### config.mk
export PLATFORM = asap7
export DESIGN_NAME = spi_slave_cu
export DESIGN_NICKNAME = d
export VERILOG_FILES = /design/src/rtl/spi_pkg.sv /design/src/rtl/spi_sync_edge.sv /design/src/rtl/spi_slave_cu.sv
export SDC_FILE = /design/constraint.sdc
export NUM_CORES = 1
export LEC_CHECK = 0
export BUFFER_PORTS_ARGS = -buffer_cell BUFx2_ASAP7_75t_R
export CAP_MARGIN = 40
export CORE_MARGIN = 1
export CORE_UTILIZATION = 50
export CORNER = BC
export CTS_CLUSTER_SIZE = 12
export DETAILED_ROUTE_END_ITERATION = 12
export PLACE_DENSITY = 0.71
export RECOVER_POWER = 25
export SYNTH_ARGS = -nofsm -noshare
export SYNTH_HDL_FRONTEND = slang
export SYNTH_HIERARCHICAL = 1
export SYNTH_MINIMUM_KEEP_SIZE = 0
export SYNTH_SLANG_ARGS = --single-unit
export TNS_END_PERCENT = 1
### constraint.sdc
# times in ps, capacitances in fF
create_clock -name Clk -period 180 [get_ports Clk]
set_input_delay 9 -clock Clk [delete_from_list [all_inputs] [get_ports Clk]]
set_output_delay 9 -clock Clk [all_outputs]
set_load 1 [all_outputs]
### src/rtl/spi_pkg.sv
// Shared definitions for the SPI slave: FSM encoding, default width and
// the mapping from raw SCK rise/fall strobes to sample/shift strobes.
package spi_pkg;

   localparam int unsigned DataWidthDefault = 8;

   typedef enum logic [2:0] {
      IDLE = 3'd0,
      RX   = 3'd1,
      ARM  = 3'd2,
      TX   = 3'd3,
      DONE = 3'd4
   } state_t;

   typedef struct packed {
      logic sample;
      logic shift;
   } edge_t;

   // Leading edge leaves the idle level; CPha picks which edge samples.
   function automatic edge_t edge_decode(input logic cpol, input logic cpha,
                                         input logic rise, input logic fall);
      edge_t e;
      logic  leading;
      logic  trailing;
      leading  = cpol ? fall : rise;
      trailing = cpol ? rise : fall;
      e.sample = cpha ? trailing : leading;
      e.shift  = cpha ? leading : trailing;
      return e;
   endfunction

endpackage

### src/rtl/spi_sync_edge.sv
// Synchronizer chain for an asynchronous pin followed by a registered
// rise/fall detector; strobes appear Stages+1 cycles after the pin moves.
module spi_sync_edge #(
   parameter int unsigned Stages   = 2,
   parameter logic        ResetVal = 1'b0
) (
   input  logic clk,
   input  logic rst,
   input  logic din,
   output logic sync,
   output logic rise,
   output logic fall
);

   logic [Stages-1:0] chain;
   logic              prev;

   always_ff @(posedge clk) begin
      if (rst) begin
         chain <= {Stages{ResetVal}};
         prev  <= ResetVal;
         rise  <= 1'b0;
         fall  <= 1'b0;
      end else begin
         chain <= {chain[Stages-2:0], din};
         prev  <= chain[Stages-1];
         rise  <= chain[Stages-1] & ~prev;
         fall  <= ~chain[Stages-1] & prev;
      end
   end

   assign sync = chain[Stages-1];

endmodule

### src/rtl/spi_slave_cu.sv
// SPI slave: receives a command byte on MOSI, then returns the buffered
// response byte on MISO within the same SS_n frame.
module spi_slave_cu
   import spi_pkg::*;
#(
   parameter int unsigned DataWidth  = DataWidthDefault,
   parameter int unsigned SyncStages = 2
) (
   input  logic                 Clk,
   input  logic                 Rst,
   input  logic                 CPol,
   input  logic                 CPha,
   input  logic                 SCK,
   input  logic                 SS_n,
   input  logic                 MOSI,
   output logic                 MISO,
   output logic                 MisoEn,
   input  logic [DataWidth-1:0] TxData,
   input  logic                 TxValid,
   output logic                 TxReady,
   output logic [DataWidth-1:0] RxData,
   output logic                 RxValid,
   output logic                 Busy,
   output logic                 Underrun,
   output logic                 Abort,
   output logic [2:0]           State
);

   localparam int unsigned     CntW    = $clog2(DataWidth + 1);
   localparam logic [CntW-1:0] LastBit = CntW'(DataWidth - 1);

   state_t                state;
   logic [CntW-1:0]       cnt;
   logic [DataWidth-2:0]  rx_sr;
   logic [DataWidth-1:0]  tx_sr;
   logic [DataWidth-1:0]  tx_buf;
   logic                  buf_full;
   logic                  cpol_l;
   logic                  cpha_l;
   logic                  sck_sync;
   logic                  sck_rise;
   logic                  sck_fall;
   logic                  ss_sync;
   logic                  ss_rise;
   logic                  ss_fall;
   logic [SyncStages-1:0] mosi_chain;
   logic                  mosi_sync;
   edge_t                 sck_edge;

   spi_sync_edge #(.Stages(SyncStages), .ResetVal(1'b0)) u_sck (
      .clk  (Clk),
      .rst  (Rst),
      .din  (SCK),
      .sync (sck_sync),
      .rise (sck_rise),
      .fall (sck_fall)
   );

   // SS_n resets high so leaving reset never looks like a select.
   spi_sync_edge #(.Stages(SyncStages), .ResetVal(1'b1)) u_ss (
      .clk  (Clk),
      .rst  (Rst),
      .din  (SS_n),
      .sync (ss_sync),
      .rise (ss_rise),
      .fall (ss_fall)
   );

   always_ff @(posedge Clk) begin
      if (Rst) mosi_chain <= '0;
      else     mosi_chain <= {mosi_chain[SyncStages-2:0], MOSI};
   end

   assign mosi_sync = mosi_chain[SyncStages-1];
   assign sck_edge  = edge_decode(cpol_l, cpha_l, sck_rise, sck_fall);
   assign TxReady   = ~buf_full;
   assign State     = state;

   always_ff @(posedge Clk) begin
      if (Rst) begin
         state    <= IDLE;
         cnt      <= '0;
         rx_sr    <= '0;
         tx_sr    <= '1;
         tx_buf   <= '0;
         buf_full <= 1'b0;
         cpol_l   <= 1'b0;
         cpha_l   <= 1'b0;
         MISO     <= 1'b1;
         MisoEn   <= 1'b0;
         RxData   <= '0;
         RxValid  <= 1'b0;
         Busy     <= 1'b0;
         Underrun <= 1'b0;
         Abort    <= 1'b0;
      end else begin
         RxValid  <= 1'b0;
         Underrun <= 1'b0;
         Abort    <= 1'b0;
         Busy     <= ~ss_sync;

         if (ss_rise && (state == RX || state == ARM || state == TX)) begin
            state  <= IDLE;
            cnt    <= '0;
            Abort  <= 1'b1;
            MISO   <= 1'b1;
            MisoEn <= 1'b0;
         end else begin
            unique case (state)
               IDLE: begin
                  if (ss_fall) begin
                     cpol_l <= CPol;
                     cpha_l <= CPha;
                     cnt    <= '0;
                     state  <= RX;
                  end
               end
               RX: begin
                  if (sck_edge.sample) begin
                     rx_sr <= {rx_sr[DataWidth-3:0], mosi_sync};
                     if (cnt == LastBit) begin
                        RxData  <= {rx_sr, mosi_sync};
                        RxValid <= 1'b1;
                        cnt     <= '0;
                        state   <= ARM;
                     end else begin
                        cnt <= cnt + CntW'(1);
                     end
                  end
               end
               ARM: begin
                  if (sck_sync == cpol_l) begin
                     state    <= TX;
                     cnt      <= '0;
                     MisoEn   <= 1'b1;
                     buf_full <= 1'b0;
                     if (buf_full) begin
                        tx_sr <= tx_buf;
                        MISO  <= tx_buf[DataWidth-1];
                     end else begin
                        tx_sr    <= '1;
                        MISO     <= 1'b1;
                        Underrun <= 1'b1;
                     end
                  end
               end
               TX: begin
                  if (sck_edge.sample) begin
                     if (cnt == LastBit) begin
                        cnt    <= '0;
                        state  <= DONE;
                        MISO   <= 1'b1;
                        MisoEn <= 1'b0;
                     end else begin
                        cnt <= cnt + CntW'(1);
                     end
                  // cnt==0 guard keeps the MSB through the first sample edge.
                  end else if (sck_edge.shift && cnt != '0) begin
                     tx_sr <= {tx_sr[DataWidth-2:0], 1'b1};
                     MISO  <= tx_sr[DataWidth-2];
                  end
               end
               DONE: begin
                  if (ss_rise) state <= IDLE;
               end
               default: state <= IDLE;
            endcase
         end

         if (TxValid && !buf_full) begin
            tx_buf   <= TxData;
            buf_full <= 1'b1;
         end
      end
   end

endmodule

==> results of run 1 <==
-- registers in the layout, summed over array words and instances, names as in the netlist, 2 cells and up --
name,count
RxData,8
State,3
cnt,4
mosi_chain,2
rx_sr,7
tx_buf,8
tx_sr,7
u_sck/chain,2
u_ss/chain,2
-- final timing paths --
| check | start | to | slack (ps) | depth (start not counted) |
|---|---|---|---|---|
| hold / removal | CPha | cpha_l | 3 | 4 |
| setup / recovery | cpol_l | RxData[2] | -14 | 7 |
| setup reg to reg | cpol_l | RxData[2] | -14 | 7 |
| hold reg to reg | u_ss/chain[0] | u_ss/chain[1] | 32 | 1 |
-- routing by layer --
| metal | track usage [%] | part of all wire [%] | vias up |
|---|---|---|---|
| M5 | 3.00 | 4.2 | 0 |
| M6 | 0 | 0 | 0 |
| M2 | 16.0 | 39 | 1398 |
| M1 | - | - | 1114 |
| M7 | 0 | 0 | - |
| M3 | 15.4 | 48 | 123 |
| M4 | 2.88 | 7.7 | 31 |
-- cells by family after synthesis --
group,synth area share (%)
and+or+nand+nor,22.2
xor gates and xnor gates,1.83
AOI/OAI and AO/OA,20.9
DFF,45.1
buffers and inverters,10.1
-- worst reg2reg max path: stages (launching register included) --
cell	delay [ps]
DFFHQNx2	54
XNOR2x1	21
NAND2x1	14
NAND2x2	13
AND4x2	33
BUFx6f	18
AO21x1	14
OA211x2	19
-- area by class of cell --
type                            instances  area (sq um)
Clock buffer                           12         0.919
Clock inverter                          4         0.321
Fill cell                             372          25.3
Inverter                               49          2.25
Multi-Input combinational cell        165          16.8
Sequential cell                        58          16.9
Tap cell                               62          1.81
Timing Repair Buffer                   94          7.49
-- power breakdown --
group          internal (mW)  switching, mW  leakage [nW]
clock network          0.107          0.187         0.794
registers              0.494        0.00826          9.17
logic                 0.0462         0.0389          22.3
total                  0.647          0.234          32.3
-- cell usage in the layout, fill, tap and decap left out, types with 9 or more instances in the layout --
master / n
OR3x1: 9
NAND2x1: 39
OA211x2: 29
BUFx2: 77
AO21x1: 24
BUFx3: 24
INVx1: 44
NOR2x1: 11
DFFHQNx1: 56
-- timing repair --
item                                   CTS  global route
gates cloned                             1             0
setup endpoints to repair               27            30
hold buffers                            29             1
resized for setup                        2             2
pin swaps                                1             0
endpoints found under the hold margin   19             1
-- per-stage QoR --
| stage | worst slack [ps] | utilization, % | hold WS, ps | cells |
|---|---|---|---|---|
| floorplan | -15.7 | - | 4.21 | 287 |
| global placement | -13.3 | 59.8 | 22.8 | 397 |
| detailed placement | -15.8 | 59.8 | 22.9 | 397 |
| CTS | -13.6 | 64.7 | 0.135 | 443 |
| global route | -20.2 | 64.8 | 0.0577 | 444 |
| finish | -14.0 | 64.8 | 3.04 | 444 |
==> reports/qor.yml, run 1 <==
status: "finished with violations"
violations: "setup timing"
grt_pass1_wl_microns: 1110
path_delay_family: "simple AND/OR/NAND/NOR gates"
fin_nets: 393
syn_area_sq_um: 37.5
path_class: "flop to flop"
critPathLaunchType: "flop"
wirelength_microns: 662
die-area_sq_um: 114
drt_first_pass_iters: 4
gp_congestion: 0.539
report.final.setup_viol: 27
finalWorstSetupSlack_ps: -14.0
drc: 0
yosysMostFrequentCell: "DFFHQNx1"
end_kind: "flop"
maxSlewHeadroom_pct: 62.2
num_rows: 31
tightest_slew_ps: 121
yosysTopAreaCell: "DFFHQNx1"
clock_sinks: 58
cts_buffers: 9
dr_wl_m3_microns: 320
grt_max_degree: 30
cp_cell_sequence: "XNOR2x1 -> NAND2x1 -> NAND2x2 -> AND4x2 -> BUFx6f -> AO21x1 -> OA211x2"
postSynthAreaPerCell_sq_um: 0.131
power_density_mw_per_mm2: 18900
synth-seq-area-share_pct: 45.1
skew_ps: 3.59
ir_worst_vdd_v: 0.00444
synth_top_area_share_pct: 45.1
rsz0062_at_grt: "true"
synthFlopType: "DFFHQNx1"
syn_inst: 287
place_hpwl_microns: 457
required_ps: 216
slowest_delay_ps: 54
stdcell_area_sq_um: 46.6
io_buffers: 33
cts_root_buf: "BUFx2"
placedInstanceArea_sq_um: 43.0
start_util_pct: 52.2
hold_path_class: "primary input to flop"
grt_pass1_vias: 2631
critPathSlowestCell: "DFFHQNx2"
syn_to_final_growth_pct: 24.1
grt-ovfl-total: 0
routedWlPerCell_microns: 1.49
ys_types: 37
cts_setup_buffers: 0
dieHeight_microns: 10.7
cts_buffer_depth: 2
hold_viol: 0
clkSlewWorstSetupHoldPaths_ps: 22
critPathArrivalTime_ps: 230
synth.area.top_cells: "DFFHQNx1 45%, NAND2x1 9.1%, OA211x2 9.0%"
ys_async_sr_fraction_pct: 0
ys_ff_latch: 58
antenna_cells: 0
die_w_microns: 10.7
report.final.slew_viol_count: 0
clk_latency_ps: 44
htreeDepth: 3
drtAntennaViolNets: 0
pin_count: 34
setup-tns-final_ps: -251
wirelength_m2_microns: 261
vias_per_cell: 6.00
syn-num-nets: 303
fmax_ghz: 5.15
tritoncts: "done"
drtIter0Drc: 67
synthTopCellsByCount: "58 x DFFHQNx1, 44 x INVx1, 39 x NAND2x1"
critPathMaxFanout: 7
critPathBufInv: 1
p_leak_nw: 32.3
dr_total_vias: 2666
yosys_warnings: 34
coreArea_sq_um: 71.9
totalPowerFinal_mw: 0.881
finalCritPeriodShare_pct: 108
timing.max_cap.violations: 0
drive_gt1_share_pct: 46.3
grtUsageTotal_pct: 7.64
fin_crit_ps: 194
wl_m4_microns: 51
Note: power is estimated with default switching activity, not from simulation.
==> inputs of run 2 (changes only) <==
==> constraint.sdc (replaced) <==
# times in ps, capacitances in fF
create_clock -name Clk -period 180 [get_ports Clk]
set_input_delay 36 -clock Clk [delete_from_list [all_inputs] [get_ports Clk]]
set_output_delay 36 -clock Clk [all_outputs]
set_load 1 [all_outputs]
==> run 2 against run 1 <==
Against the previous run: the flow still finishes with violations (setup timing); sequential power hardly changed; register-to-register slack hardly changed; via count is 4.5% lower; global-route usage is 0.45 points lower; worst hold slack better by 1.8 ps; largest power group unchanged.
==> reports/qor.yml, run 2 (same netlist as run 1, synthesis figures left out) <==
status: "finished with violations"
violations: "setup timing"
dr_total_vias: 2546
wl_m4_microns: 52
drtAntennaViolNets: 0
required_ps: 223
drc: 0
wirelength_m2_microns: 270
report.final.slew_viol_count: 0
drt_first_pass_iters: 2
drtIter0Drc: 31
p_switching_mw: 0.218
cts_buffers: 9
path_class: "flop to flop"
stdcell_area_sq_um: 45.1
grt_pass1_vias: 2377
num_rows: 31
hold_viol: 0
clkSlewWorstSetupHoldPaths_ps: 21
end_kind: "flop"
dpl_worst_slack_ps: -15.8
drive_gt1_share_pct: 41.5
report.final.setup_viol: 23
rsz0062_at_grt: "true"
grtUsageTotal_pct: 7.20
skew_ps: 4.64
final_cells: 414
fmax_ghz: 5.17
grt_max_degree: 27
io_buffers: 33
cts_buffer_depth: 2
finalWorstSetupSlack_ps: -13.4
grt_pass1_wl_microns: 1030
start_util_pct: 52.2
die_w_microns: 10.7
totalPowerFinal_mw: 0.984
htreeDepth: 3
power_density_mw_per_mm2: 21800
fin_nets: 365
tightest_slew_ps: 47.9
coreArea_sq_um: 71.9
placedInstanceArea_sq_um: 43.0
cts_root_buf: "BUFx2"
vias_per_cell: 6.15
dieHeight_microns: 10.7
grt-ovfl-total: 0
clk_latency_ps: 44
routedWlPerCell_microns: 1.53
gp_congestion: 0.553
tritoncts: "done"
clock_sinks: 58
final_cell_mix: "55 x DFFHQNx1, 46 x INVx1, 46 x BUFx2"
ir_worst_vdd_v: 0.00570
internal-power_mw: 0.766
maxSlewHeadroom_pct: 85.0
syn_to_final_growth_pct: 20.2
largestRegisters: "RxData x8, tx_buf x8"
pin_count: 34
place_inst: 397
wirelength_microns: 632
fin_crit_ps: 193
fin_util_pct: 62.7
p_leak_nw: 31.8
timing.max_cap.violations: 0
critPathLaunchType: "flop"
mostFrequentLayoutCell: "DFFHQNx1"
hold_path_class: "primary input to flop"
power_frac_comb_pct: 7.3
critPathMaxFanout: 13
dr_wl_m3_microns: 282
p_clk_share_pct: 41.6
p_seq_share_pct: 51.1
place_hpwl_microns: 461
switching_share_pct: 22.2
cts_setup_buffers: 0
critPathArrivalTime_ps: 236
finalCritPeriodShare_pct: 107
die-area_sq_um: 114
antenna_cells: 0
[run 2: changes by cell type in the layout (fill, tap and decap cells not counted), sizes merged]
cell	delta
INV	-4
BUF	-26
[run 2: worst max-delay path, stage by stage, from the launching register on]
cell	delay (ps)
DFFHQNx2	55
XOR2x1	25
OR3x1	22
AO21x1	18
AO21x2	32
AO21x1	22
AO21x2	17
[run 2: worst paths after layout]
kind | start | endpoint | slack (ps) | cells past startpoint
min reg2reg | u_ss/chain[0] | u_ss/chain[1] | 31 | 1
max | cpol_l | tx_sr[5] | -13 | 6
min | SS_n | u_ss/chain[0] | 5 | 2
max reg2reg | cpol_l | tx_sr[5] | -13 | 6
[run 2: cell type report]
| class | instances | area, sq um |
|---|---|---|
| Fill cell | 370 | 26.8 |
| Clock buffer | 14 | 1.75 |
| Timing Repair Buffer | 66 | 5.51 |
| Tap cell | 62 | 1.81 |
| Multi-Input combinational cell | 165 | 16.8 |
| Inverter | 49 | 2.22 |
| Sequential cell | 58 | 17.0 |
[run 2: layer usage]
layer  track usage, %  part of all wire (%)  vias up
M1                  -                     -     1057
M2               16.1                    43     1348
M3               13.2                    45      112
M4               3.21                   8.2       29
M5               2.96                   4.1        0
M6                  0                     0        0
M7                  0                     0        -
[run 2: what timing repair did]
| action | in CTS | in global routing |
|---|---|---|
| pin swaps | 5 | 4 |
| resized for setup | 2 | 5 |
| hold buffers | 0 | 2 |
| hold endpoints to repair | 0 | 2 |
| gates cloned | 1 | 0 |
| setup endpoints to repair | 26 | 31 |
[run 2: through the flow]
stage | hold slack, ps | TNS, ps
after CTS | 0.237 | -227
after global routing | 1.28 | -335
final | 4.87 | -225
after detailed placement | 30.9 | -293
after global placement | 30.8 | -238
after floorplan | 30.3 | -276
[run 2: power by group through the flow]
stage | combinational [mW] | clock (mW) | sequential (mW)
2_1_floorplan | 0.0523 | 0 | 0.522
3_3_place_gp | 0.0703 | 0 | 0.522
3_5_place_dp | 0.0706 | 0 | 0.522
4_1_cts | 0.0711 | 0.412 | 0.503
5_1_grt | 0.0751 | 0.427 | 0.503
6_report | 0.0716 | 0.409 | 0.503
==> inputs of run 3 (changes only) <==
--- a/config.mk
+++ b/config.mk
@@ -12,7 +12,7 @@
 export CORNER = BC
 export CTS_CLUSTER_SIZE = 12
 export DETAILED_ROUTE_END_ITERATION = 12
-export PLACE_DENSITY = 0.71
+export PLACE_DENSITY = 0.69
 export RECOVER_POWER = 25
 export SYNTH_ARGS = -nofsm -noshare
 export SYNTH_HDL_FRONTEND = slang
==> constraint.sdc (replaced) <==
# times in ps, capacitances in fF
create_clock -name Clk -period 195 [get_ports Clk]
set_input_delay 39 -clock Clk [delete_from_list [all_inputs] [get_ports Clk]]
set_output_delay 39 -clock Clk [all_outputs]
set_load 1 [all_outputs]
==> run 3 against run 2 <==
Against the previous run: the flow now finishes without violations; sequential cell count did not move; global-route usage is essentially flat; utilization down 0.69 points; wire length decreased by 1.4%; critical path type unchanged.
==> reports/qor.yml, run 3 (same netlist as run 1, synthesis figures left out) <==
clock_sinks: 58
end_kind: "flop"
num_rows: 31
die-area_sq_um: 114
tritoncts: "done"
wirelength_m2_microns: 258
antenna_cells: 0
dpl_worst_slack_ps: -3.00
clkSlewWorstSetupHoldPaths_ps: 21
cts_buffers: 9
placedInstanceArea_sq_um: 42.3
largestRegisters: "RxData x8, tx_buf x8"
setup-tns-final_ps: 0
drtIter0Drc: 28
dr_total_vias: 2502
fin_crit_ps: 194
drt_first_pass_iters: 3
power_density_mw_per_mm2: 21300
grtUsageTotal_pct: 7.20
mostFrequentLayoutCell: "DFFHQNx1"
grt_max_degree: 30
tightest_slew_ps: 104
ir_worst_vdd_v: 0.00375
skew_ps: 3.35
wl_m4_microns: 49
drtAntennaViolNets: 0
dr_wl_m3_microns: 288
cts_root_buf: "BUFx2"
critPathArrivalTime_ps: 231
fin_nets: 357
die_w_microns: 10.7
coreArea_sq_um: 71.9
final_cell_mix: "56 x DFFHQNx1, 46 x INVx1, 46 x BUFx2"
grt_pass1_vias: 2394
finalCritPeriodShare_pct: 99.6
routedWlPerCell_microns: 1.53
report.final.slew_viol_count: 0
cp_cell_sequence: "XNOR2x1 -> NAND2x1 -> NAND2x2 -> AND4x2 -> BUFx6f -> AO21x1 -> OA211x2"
slowest_delay_ps: 54
required_ps: 232
hold_path_class: "primary input to flop"
clk_latency_ps: 44
place_hpwl_microns: 448
gp_congestion: 0.522
start_util_pct: 52.2
io_buffers: 33
pin_count: 34
path_delay_family: "simple AND/OR/NAND/NOR gates"
dieHeight_microns: 10.7
critPathSlowestCell: "DFFHQNx2"
stdcell_area_sq_um: 44.6
critPathLaunchType: "flop"
syn_to_final_growth_pct: 18.9
timing.max_cap.violations: 0
report.final.setup_viol: 0
finalWorstSetupSlack_ps: 0.705
grt_pass1_wl_microns: 1040
hold_slack_ps: 6.22
p_leak_nw: 30.9
drive_gt1_share_pct: 40.2
fin_util_pct: 62.0
status: "complete, no violations"
totalPowerFinal_mw: 0.951
hold_viol: 0
path_class: "flop to flop"
place_inst: 389
grt-ovfl-total: 0
vias_per_cell: 6.13
wirelength_microns: 623
htreeDepth: 3
fmax_ghz: 5.15
cts_buffer_depth: 2
drc: 0
rsz0062_at_grt: "true"
final_cells: 408
critPathBufInv: 1
maxSlewHeadroom_pct: 67.5
critPathMaxFanout: 9
==> run 3: final cells by class <==
cell class | count | area, sq um
clock inverters | 1 | 0.102
multi-input cells | 165 | 16.8
well taps | 62 | 1.81
flip-flops and latches | 58 | 16.9
fillers | 386 | 27.3
inverters | 49 | 2.22
clock buffers | 15 | 1.94
repair buffers | 58 | 4.74
==> run 3: repair_timing <==
item	CTS	global route
gates resized for setup	0	2
hold endpoints to repair	0	1
setup endpoints to repair	2	14
hold buffers	0	1
setup buffers	1	1
pin swaps	1	5
==> run 3: path summary, 6_finish.rpt <==
kind / start / endpoint / slack [ps] / depth (start not counted)
min: SCK / u_sck/chain[0] / 6 / 2
max reg2reg: cpol_l / RxData[0] / 0.7 / 7
min reg2reg: u_ss/chain[0] / u_ss/chain[1] / 31 / 1
max: cpol_l / RxData[0] / 0.7 / 7
==> run 3: metal layers <==
layer	vias up	global-route usage, %	part of all wire, %
M6	0	0	0
M1	1041	-	-
M5	0	2.78	4.2
M2	1333	16.1	41
M7	-	0	0
M3	101	13.3	46
M4	27	3.25	7.9
==> run 3: power by group <==
| part | switching, mW | internal (mW) |
|---|---|---|
| Sequential | 0.00751 | 0.456 |
| Combinational | 0.0321 | 0.0326 |
| Clock | 0.173 | 0.249 |
